File: config.mk
export PLATFORM = ihp-sg13g2
export DESIGN_NAME = gp_counter_core_flat
export DESIGN_NICKNAME = d
export VERILOG_FILES = /design/src/rtl/gp_counter_if.sv /design/src/rtl/gp_counter_core.sv /design/src/flat_wrapper.sv
export SDC_FILE = /design/constraint.sdc
export NUM_CORES = 1
export LEC_CHECK = 0
export BUFFER_PORTS_ARGS = -buffer_cell sg13g2_buf_4
export CAP_MARGIN = 20
export CORE_MARGIN = 24
export CORE_UTILIZATION = 30
export DETAILED_ROUTE_END_ITERATION = 7
export SLEW_MARGIN = 20
export SYNTH_ARGS = -nofsm -noshare
export SYNTH_HDL_FRONTEND = slang
export SYNTH_SLANG_ARGS = --single-unit
File: constraint.sdc
create_clock -name clk_i -period 1.5 [get_ports clk_i]
set_input_delay 0.225 -clock clk_i [delete_from_list [all_inputs] [get_ports clk_i]]
set_output_delay 0.225 -clock clk_i [all_outputs]
set_load 0.05 [all_outputs]
File: src/rtl/gp_counter_if.sv
// Signal bundle between gp_counter_core and the logic that controls and reads it.
// presc_i exists only when GP_COUNTER_PRESCALER_EN is defined.
interface gp_counter_if #(
    parameter int WIDTH = 16
);
    logic             enable_i;
    logic             trigger_i;
    logic             capture_i;
    logic             dir_i;
    logic             mode_i;
    logic             load_i;
    logic [WIDTH-1:0] load_val_i;
    logic [WIDTH-1:0] period_i;
`ifdef GP_COUNTER_PRESCALER_EN
    logic [7:0]       presc_i;
`endif
    logic [WIDTH-1:0] count_o;
    logic             running_o;
    logic             tc_o;
    logic [WIDTH-1:0] capture_val_o;
    logic             capture_valid_o;
    logic             capture_ack_i;
    logic             capture_ovr_o;

    modport master (
        output enable_i, trigger_i, capture_i, dir_i, mode_i, load_i,
        output load_val_i, period_i, capture_ack_i,
`ifdef GP_COUNTER_PRESCALER_EN
        output presc_i,
`endif
        input  count_o, running_o, tc_o, capture_val_o, capture_valid_o, capture_ovr_o
    );

    modport slave (
        input  enable_i, trigger_i, capture_i, dir_i, mode_i, load_i,
        input  load_val_i, period_i, capture_ack_i,
`ifdef GP_COUNTER_PRESCALER_EN
        input  presc_i,
`endif
        output count_o, running_o, tc_o, capture_val_o, capture_valid_o, capture_ovr_o
    );
endinterface

File: src/rtl/gp_counter_core.sv
// Up/down counter with programmable period, one-shot mode, terminal-count pulse and
// snapshot capture with valid/ack/overrun. Optional prescaler: GP_COUNTER_PRESCALER_EN.
module gp_counter_core #(
    parameter int WIDTH = 16
) (
    input  logic          clk_i,
    input  logic          rstn_i,
    gp_counter_if.slave   bus
);
    typedef enum logic [1:0] {IDLE, RUN, DONE} state_t;

    localparam logic [WIDTH-1:0] ONE = {{(WIDTH-1){1'b0}}, 1'b1};

    state_t           state, state_next;
    logic [WIDTH-1:0] count, count_next;
    logic             tc;
    logic [WIDTH-1:0] cap_val;
    logic             cap_valid;
    logic             cap_ovr;
    logic             accept;
    logic             advance;
    logic             at_term;

    // An accepted trigger: running, still enabled, and not overridden by a load.
    assign accept  = (state == RUN) && bus.enable_i && bus.trigger_i && !bus.load_i;
    assign at_term = bus.dir_i ? (count == '0) : (count == bus.period_i);

`ifdef GP_COUNTER_PRESCALER_EN
    logic [7:0] presc_cnt;

    assign advance = accept && (presc_cnt == bus.presc_i);

    always_ff @(posedge clk_i or negedge rstn_i) begin
        if (!rstn_i) begin
            presc_cnt <= '0;
        end else if (bus.load_i || state != RUN || state_next != RUN) begin
            presc_cnt <= '0;
        end else if (accept) begin
            presc_cnt <= (presc_cnt == bus.presc_i) ? 8'd0 : presc_cnt + 8'd1;
        end
    end
`else
    assign advance = accept;
`endif

    // NOTE: every combinational output gets a default first so no path can infer a latch.
    always_comb begin
        count_next = count;
        if (bus.load_i) begin
            count_next = bus.load_val_i;
        end else if (advance) begin
            if (!bus.dir_i) begin
                if (at_term) count_next = bus.mode_i ? bus.period_i : '0;
                else         count_next = count + ONE;
            end else begin
                if (at_term) count_next = bus.mode_i ? '0 : bus.period_i;
                else         count_next = count - ONE;
            end
        end
    end

    always_comb begin
        state_next = state;
        unique case (state)
            IDLE: if (bus.enable_i) state_next = RUN;
            RUN: begin
                if (!bus.enable_i)                        state_next = IDLE;
                else if (advance && at_term && bus.mode_i) state_next = DONE;
            end
            DONE: begin
                if (!bus.enable_i)   state_next = IDLE;
                else if (bus.load_i) state_next = RUN;
            end
            default: state_next = IDLE;
        endcase
    end

    // NOTE: sequential state uses non-blocking assignments so all registers update together.
    always_ff @(posedge clk_i or negedge rstn_i) begin
        if (!rstn_i) begin
            state <= IDLE;
            count <= '0;
            tc    <= 1'b0;
        end else begin
            state <= state_next;
            count <= count_next;
            tc    <= advance && at_term;
        end
    end

    // Snapshot takes the pre-update count; an ack in the same cycle frees the slot.
    always_ff @(posedge clk_i or negedge rstn_i) begin
        if (!rstn_i) begin
            cap_val   <= '0;
            cap_valid <= 1'b0;
            cap_ovr   <= 1'b0;
        end else begin
            if (bus.capture_ack_i) begin
                cap_valid <= 1'b0;
                cap_ovr   <= 1'b0;
            end
            if (bus.capture_i) begin
                if (!cap_valid || bus.capture_ack_i) begin
                    cap_val   <= count;
                    cap_valid <= 1'b1;
                end else begin
                    cap_ovr   <= 1'b1;
                end
            end
        end
    end

    assign bus.count_o         = count;
    assign bus.running_o       = (state == RUN);
    assign bus.tc_o            = tc;
    assign bus.capture_val_o   = cap_val;
    assign bus.capture_valid_o = cap_valid;
    assign bus.capture_ovr_o   = cap_ovr;
endmodule

File: src/flat_wrapper.sv
// flat-port wrapper written by rule: the top's interface ports become plain ports
module gp_counter_core_flat 
#(
    parameter int WIDTH = 16
)
  (clk_i, rstn_i, bus_enable_i, bus_trigger_i, bus_capture_i, bus_dir_i, bus_mode_i, bus_load_i, bus_load_val_i, bus_period_i, bus_capture_ack_i, bus_count_o, bus_running_o, bus_tc_o, bus_capture_val_o, bus_capture_valid_o, bus_capture_ovr_o);
  gp_counter_if #(.WIDTH(WIDTH)) bus_i ();
  input  logic clk_i;
  input  logic rstn_i;
  input wire logic [$bits(bus_i.enable_i)-1:0] bus_enable_i;
  input wire logic [$bits(bus_i.trigger_i)-1:0] bus_trigger_i;
  input wire logic [$bits(bus_i.capture_i)-1:0] bus_capture_i;
  input wire logic [$bits(bus_i.dir_i)-1:0] bus_dir_i;
  input wire logic [$bits(bus_i.mode_i)-1:0] bus_mode_i;
  input wire logic [$bits(bus_i.load_i)-1:0] bus_load_i;
  input wire logic [$bits(bus_i.load_val_i)-1:0] bus_load_val_i;
  input wire logic [$bits(bus_i.period_i)-1:0] bus_period_i;
  input wire logic [$bits(bus_i.capture_ack_i)-1:0] bus_capture_ack_i;
  output wire logic [$bits(bus_i.count_o)-1:0] bus_count_o;
  output wire logic [$bits(bus_i.running_o)-1:0] bus_running_o;
  output wire logic [$bits(bus_i.tc_o)-1:0] bus_tc_o;
  output wire logic [$bits(bus_i.capture_val_o)-1:0] bus_capture_val_o;
  output wire logic [$bits(bus_i.capture_valid_o)-1:0] bus_capture_valid_o;
  output wire logic [$bits(bus_i.capture_ovr_o)-1:0] bus_capture_ovr_o;
  assign bus_i.enable_i = bus_enable_i;
  assign bus_i.trigger_i = bus_trigger_i;
  assign bus_i.capture_i = bus_capture_i;
  assign bus_i.dir_i = bus_dir_i;
  assign bus_i.mode_i = bus_mode_i;
  assign bus_i.load_i = bus_load_i;
  assign bus_i.load_val_i = bus_load_val_i;
  assign bus_i.period_i = bus_period_i;
  assign bus_i.capture_ack_i = bus_capture_ack_i;
  assign bus_count_o = bus_i.count_o;
  assign bus_running_o = bus_i.running_o;
  assign bus_tc_o = bus_i.tc_o;
  assign bus_capture_val_o = bus_i.capture_val_o;
  assign bus_capture_valid_o = bus_i.capture_valid_o;
  assign bus_capture_ovr_o = bus_i.capture_ovr_o;
  gp_counter_core #(.WIDTH(WIDTH)) u_core (.clk_i(clk_i), .rstn_i(rstn_i), .bus(bus_i));
endmodule
==> metrics.md, run 1 <==
| Metric | Value |
|---|---|
| Antenna diodes | `0` |
| Synth area leader | `dfrbpq_1` |
| Slowest CP cell | `dfrbpq_2` |
| Status | `finished, final reports clean` |
| Sequential cell area | `0.001827 mm2` |
| Syn_area_per_cell | `15.58 um2` |
| Clock sinks | `37` |
| Crit path largest cell delay | `0.23 ns` |
| Peak Freq | `0.7022 GHz` |
| Worst relative slew slack | `91.48%` |
| Critical Path AT | `1.51 ns` |
| Number of synthesis warnings | `1` |
| Placed cell count | `419` |
| Worst vdd ir | `6462 uV` |
| Critical path data required time | `1.58 ns` |
| Num CTS Buffers | `9` |
| Final Core Density | `39.84%` |
| Most common cell in the synthesized netlist | `dfrbpq_1` |
| Cell Chain, Critical Path | `xnor2_1 > nand4_1 > nor4_2 > a21o_2 > buf_1 > mux2_1 > a221oi_1` |
| Number of global-route vias before repair | `2,777` |
| Max-cap viol count | `0` |
| CTS Root Cell | `buf_4` |
| Taps Inserted | `0` |
| Worst Setup End Kind | `register` |
| Synth top area share | `37.18%` |
| Area Growth Syn to Fin | `29.66%` |
| Routed via count | `2,675` |
| Compound-gate portion of the synthesized area | `12.76%` |
| I/O Pins | `77` |
| Placer Congestion | `0.5194` |
| Mapped Nets | `354` |
| RSZ-0062 raised after global routing | `true` |
| Initial DRC Count | `143` |
| Top cells by area, synth | `dfrbpq_1 37%, xnor2_1 6.6%, mux2_1 6.0%` |
| Num rows | `33` |
| Mapped Cells | `313` |
| Mapped cell area | `0.004875 mm2` |
| XOR/XNOR share of the synthesized area | `10.12%` |
| GR Overflow Total | `0` |
| Die area | `0.03079 mm2` |
| Max-fanout violation count | `0` |
| Fillers | `1,019` |
| Layout cell share with drive strength beyond 1 | `25.86%` |
| Top_reg_cell synth | `dfrbpq_1` |
| Pins Over Slew Limit | `0` |
| Pwr dens | `461.0 mW/mm2` |
| Clock buffer depth | `2` |
| Worst Path Max Fanout | `7` |
| Initial antenna violation count | `0` |
| Die Span X | `175.5 um` |
| First-pass GRT wire length | `19,810 um` |
| Metal2 WL | `6697 um` |
| Simple-Gate Fraction of Synth Area | `26.09%` |
| Library cells used by synthesis | `32` |
| Crit path kind | `register to register` |
| Clock transition at path regs | `0.04 ns` |
| Die Y | `175.5 um` |
| Final Cycle Share | `94.94%` |
| Port Buffer Count | `76` |
| Min-Delay Path Class | `input pin to register` |
| Fin. Hold Viols | `0` |
| Vias per cell | `6.121` |
| Combinational family with the most area after synthesis | `simple AND/OR/NAND/NOR gates` |
| Endpoints failing setup | `0` |
| Htree depth | `3` |
| Antenna viol nets, final | `0` |
| Largest net degree at the start of global routing | `9` |
| Crit start category | `register` |
| Seq/Total Area, Yosys | `37.18%` |
| Slew @ Worst Pin | `0.2137 ns` |
| DRC | `0` |
| CTS tree | `built` |
| Core area | `0.01587 mm2` |
| GRT Overall Usage | `5.793%` |
| Final net count | `473` |
| Hpwl dp | `10,710 um` |
| Synth top cells by count | `37 x dfrbpq_1, 23 x nand3_1, 22 x xnor2_1` |
| Routed wl Metal4 | `410 um` |
| Starting Density | `30.73%` |
| Period minus WS final | `1.424 ns` |
| Clock latency on the worst-skew pair | `0.23 ns` |
| Flops & latches, synth | `37` |
| Multiplexer area fraction after synthesis | `5.955%` |
| Routed WL | `12,990 um` |
| Area occupied by multi-input gates | `0.002694 mm2` |
| First-pass detailed-route iteration total | `4` |
| Routed wire per std cell | `29.73 um` |
| Static leakage power | `0.6341 uW` |
| Finished Layout Cells | `437` |
| Metal3 WL | `5882 um` |
| Clock Skew | `0.006191 ns` |
| Hold_ws | `0.1230 ns` |
-- sequential cells by signal, indices dropped and copies added, names as in the netlist --
register,cells
u_core.bus.count_o,16
u_core.bus.tc_o,1
u_core.bus.capture_val_o,16
u_core.bus.capture_valid_o,1
u_core.state,2
u_core.bus.capture_ovr_o,1
-- final timing paths --
| check | from | end | slack [ns] | depth (start not counted) |
|---|---|---|---|---|
| setup / recovery | u_core.bus.count_o[1]$_DFFE_PN0P_ | u_core.bus.count_o[6]$_DFFE_PN0P_ | 0.08 | 7 |
| hold / removal | bus_capture_ack_i | u_core.bus.capture_ovr_o$_DFF_PN0_ | 0.12 | 2 |
| setup reg to reg | u_core.bus.count_o[1]$_DFFE_PN0P_ | u_core.bus.count_o[6]$_DFFE_PN0P_ | 0.08 | 7 |
| hold reg to reg | u_core.bus.capture_val_o[15]$_DFFE_PN0P_ | u_core.bus.capture_val_o[15]$_DFFE_PN0P_ | 0.29 | 2 |
| max in group asynchronous | rstn_i | u_core.bus.count_o[5]$_DFFE_PN0P_ | 0.87 | 3 |
| min in group asynchronous | rstn_i | u_core.bus.count_o[4]$_DFFE_PN0P_ | 0.21 | 1 |
-- layout by cell type, fill, tap and decap left out, types with 12 or more instances in the layout --
cell and n:
nand3_1 23, nand2b_1 14, buf_4 85, nor2b_1 17, o21ai_1 18, mux2_1 16
a21oi_1 12, nand2_1 21, dfrbpq_1 29, xnor2_1 22, buf_1 52, a22oi_1 14
xor2_1 12
-- kinds of logic after synthesis --
group / Yosys count
and+or+nand+nor: 133
AOI/OAI and AO/OA: 58
DFF: 37
buffers and inverters: 35
xor gates and xnor gates: 34
muxes: 16
-- metal layers --
layer	global-route usage (%)	share of wire, %
Metal5	0	0
Metal3	9.306	45
Metal2	14.36	52
Metal4	0.05839	3.2
-- power breakdown --
group / internal, uW / switching, uW / total (uW)
logic: 363 / 485 / 848
clock network: 256 / 243 / 499
registers: 1490 / 75.2 / 1570
-- metrics by stage --
step / TNS (ns) / total power [uW] / worst slack, ns / cell area [um2]
floorplan: 0 / 2107 / 0.002155 / 4893
global placement: -0.007092 / 2430 / -0.004632 / 6113
detailed placement: -0.3027 / 2436 / -0.06815 / 6113
CTS: 0 / 2946 / 0.02976 / 6291
global route: -0.01497 / 3055 / -0.01265 / 6321
finish: 0 / 2914 / 0.07592 / 6321
-- cell type report --
type	instances	area share, %
Multi-Input combinational cell	241	42.62
Sequential cell	37	28.90
Timing Repair Buffer	135	25.00
Clock buffer	13	2.526
Inverter	8	0.6889
Clock inverter	3	0.2583
-- repair_timing --
| item | 4_1_cts | 5_1_grt |
|---|---|---|
| setup endpoints to repair | 6 | 13 |
| resized for setup | 1 | 5 |
| hold buffers | 0 | 0 |
| pin swaps | 0 | 5 |
| setup buffers | 0 | 2 |
-- critical path: cells and delay by family (launching register included) --
kind            cells  cell delay [ns]
buf+inv             1             0.09
simple gates        2             0.31
mux                 1             0.16
xor+xnor            1             0.14
compound gates      2             0.35
flops               1             0.23
No activity file was read; power rests on OpenSTA's default activity.
==> inputs of run 2 (changes only) <==
- RECOVER_POWER: unset -> 50
==> metrics.md, run 2 (synthesized netlist as in run 1, its figures left out) <==
| Metric | Value |
|---|---|
| Pwr dens | `461.4 mW/mm2 (about the same)` |
| Reg2Reg Setup Slack | `0.08 ns (about the same)` |
| Top delay family on crit path | `simple AND/OR/NAND/NOR gates` |
| Antenna viol nets, final | `0 (unchanged)` |
| Max-cap viol count | `0 (unchanged)` |
| Placer Congestion | `0.5194 (unchanged)` |
| Final Power | `2872 uW (-1.5%)` |
| Vias per cell | `6.121 (unchanged)` |
| I/O Pins | `77 (unchanged)` |
| Most common cell after layout, fill and taps aside | `buf_4` |
| Clock sinks | `37 (unchanged)` |
| Endpoints failing setup | `0 (unchanged)` |
| Worst Path Max Fanout | `7 (unchanged)` |
| Crit path largest cell delay | `0.24 ns (about the same)` |
| Status | `finished, final reports clean` |
| Clock Skew | `0.005583 ns (-0.0006083 ns)` |
| Final Cycle Share | `94.43% (-0.51 points)` |
| Layout cell share with drive strength beyond 1 | `22.43% (-3.4 points)` |
| First-pass GRT wire length | `19,810 um (unchanged)` |
| Critical path data required time | `1.61 ns (+0.03 ns)` |
| Hpwl dp | `10,710 um (unchanged)` |
| Num rows | `33 (unchanged)` |
| Routed wl Metal4 | `371 um (-9.5%)` |
| Worst vdd ir | `6470 uV (+0.12%)` |
| Period minus WS final | `1.416 ns (-0.007670 ns)` |
| Port Buffer Count | `76 (unchanged)` |
| Slew @ Worst Pin | `0.2282 ns (+0.01453 ns)` |
| GRT Overall Usage | `5.793% (unchanged)` |
| Taps Inserted | `0 (unchanged)` |
| Largest net degree at the start of global routing | `9 (unchanged)` |
| Slowest CP cell | `dfrbpq_2` |
| Cell Chain, Critical Path | `and3_2 > and4_2 > nand4_1 > buf_2 > nor2_1 > a22oi_1 > a221oi_1 > o21ai_1` |
| Routed wire per std cell | `29.65 um (-0.25%)` |
| Antenna diodes | `0 (unchanged)` |
| Initial antenna violation count | `0 (unchanged)` |
| Metal3 WL | `5828 um (-0.92%)` |
| Min-Delay Path Class | `input pin to register` |
| RSZ-0062 raised after global routing | `true` |
| Clock transition at path regs | `0.04 ns (about the same)` |
| Buffers & Inverters on Critical Path | `1 (unchanged)` |
| Max-fanout violation count | `0 (unchanged)` |
| Critical Path AT | `1.52 ns (about the same)` |
| CTS Root Cell | `buf_4` |
| DRC | `0 (unchanged)` |
| Worst relative slew slack | `90.90% (-0.58 points)` |
| First-pass detailed-route iteration total | `4 (unchanged)` |
| Starting Density | `30.73% (unchanged)` |
| Die Span X | `175.5 um (unchanged)` |
| Die area | `0.03079 mm2 (unchanged)` |
| Clock latency on the worst-skew pair | `0.23 ns (about the same)` |
| Fin. Hold Viols | `0 (unchanged)` |
| Peak Freq | `0.7060 GHz (+0.54%)` |
| Clock buffer depth | `2 (unchanged)` |
| Crit path kind | `register to register` |
| Routed via count | `2,675 (unchanged)` |
| Most frequent cells in the layout | `72 x buf_4, 67 x buf_1, 29 x dfrbpq_1, 23 x nand3_1, 22 x xnor2_1` |
| Setup TNS | `0 ns (unchanged)` |
| Static leakage power | `0.6368 uW (+0.42%)` |
| GR Overflow Total | `0 (unchanged)` |
| Num CTS Buffers | `9 (unchanged)` |
| Final net count | `473 (unchanged)` |
| Htree depth | `3 (unchanged)` |
| Pins Over Slew Limit | `0 (unchanged)` |
| CTS tree | `built` |
| Initial DRC Count | `154 (+7.7%)` |
| Area Growth Syn to Fin | `27.65%` |
| Routed WL | `12,960 um (-0.25%)` |
| Worst Setup End Kind | `register` |
| Hold buffer count at CTS | `0 (unchanged)` |
| Die Y | `175.5 um (unchanged)` |
| Core area | `0.01587 mm2 (unchanged)` |
| Number of global-route vias before repair | `2,777 (unchanged)` |
| Crit start category | `register` |
| Metal2 WL | `6710 um (+0.19%)` |
==> run 2: report_power, final <==
group          total, uW  switching, uW  internal (uW)
logic                810            484            325
clock network        499            242            256
registers           1560           71.4           1490
==> run 2: worst register-to-register path: stages, from the launching register on <==
cell      delay (ns)
dfrbpq_2        0.24
and3_2          0.19
and4_2          0.23
nand4_1         0.10
buf_2           0.13
nor2_1          0.08
a22oi_1         0.07
a221oi_1        0.16
o21ai_1         0.09
==> run 2: layout make-up <==
type                    count  area, um2
fillers                  1028       9644
repair buffers            135       1482
clock buffers              13      159.7
clock inverters             3      16.33
inverters                   8      43.55
multi-input cells         241       2694
flip-flops and latches     37       1827
==> run 2: worst paths after layout <==
| path | startpoint | end | depth (start not counted) |
|---|---|---|---|
| hold / removal | bus_capture_ack_i | u_core.bus.capture_ovr_o$_DFF_PN0_ | 2 |
| setup reg to reg | u_core.bus.count_o[4]$_DFFE_PN0P_ | u_core.bus.count_o[15]$_DFFE_PN0P_ | 8 |
| hold reg to reg | u_core.bus.capture_val_o[15]$_DFFE_PN0P_ | u_core.bus.capture_val_o[15]$_DFFE_PN0P_ | 2 |
| min in group asynchronous | rstn_i | u_core.bus.count_o[4]$_DFFE_PN0P_ | 1 |
| max in group asynchronous | rstn_i | u_core.bus.count_o[5]$_DFFE_PN0P_ | 3 |
| setup / recovery | u_core.bus.count_o[4]$_DFFE_PN0P_ | u_core.bus.count_o[15]$_DFFE_PN0P_ | 8 |
==> run 2: through the flow <==
stage | instance area, um2 | worst slack [ns] | util (%) | instances | hold WS, ns
CTS | 6291 | 0.02976 | 39.65 | 435 | 0.1119
floorplan | 4893 | 0.002155 | - | 313 | 0.2809
global placement | 6113 | -0.004632 | 38.52 | 419 | 0.2757
detailed placement | 6113 | -0.06815 | 38.52 | 419 | 0.2845
finish | 6223 | 0.08359 | 39.22 | 437 | 0.1241
global route | 6223 | -0.01265 | 39.22 | 437 | 0.09347
==> run 2: layer usage <==
| layer | share of wire (%) | vias to the layer above | track usage, % |
|---|---|---|---|
| Metal5 | 0.36 | - | 0 |
| Metal4 | 2.9 | 4 | 0.05839 |
| Metal3 | 45 | 75 | 9.306 |
| Metal2 | 52 | 1221 | 14.36 |
| Metal1 | - | 1375 | - |
==> run 2: repair_timing <==
item / 4_1_cts / 5_1_grt
setup buffers: 0 / 2
pin swaps: 0 / 5
endpoints found under the setup margin: 6 / 13
gates cloned: 0 / 0
resized for setup: 1 / 5
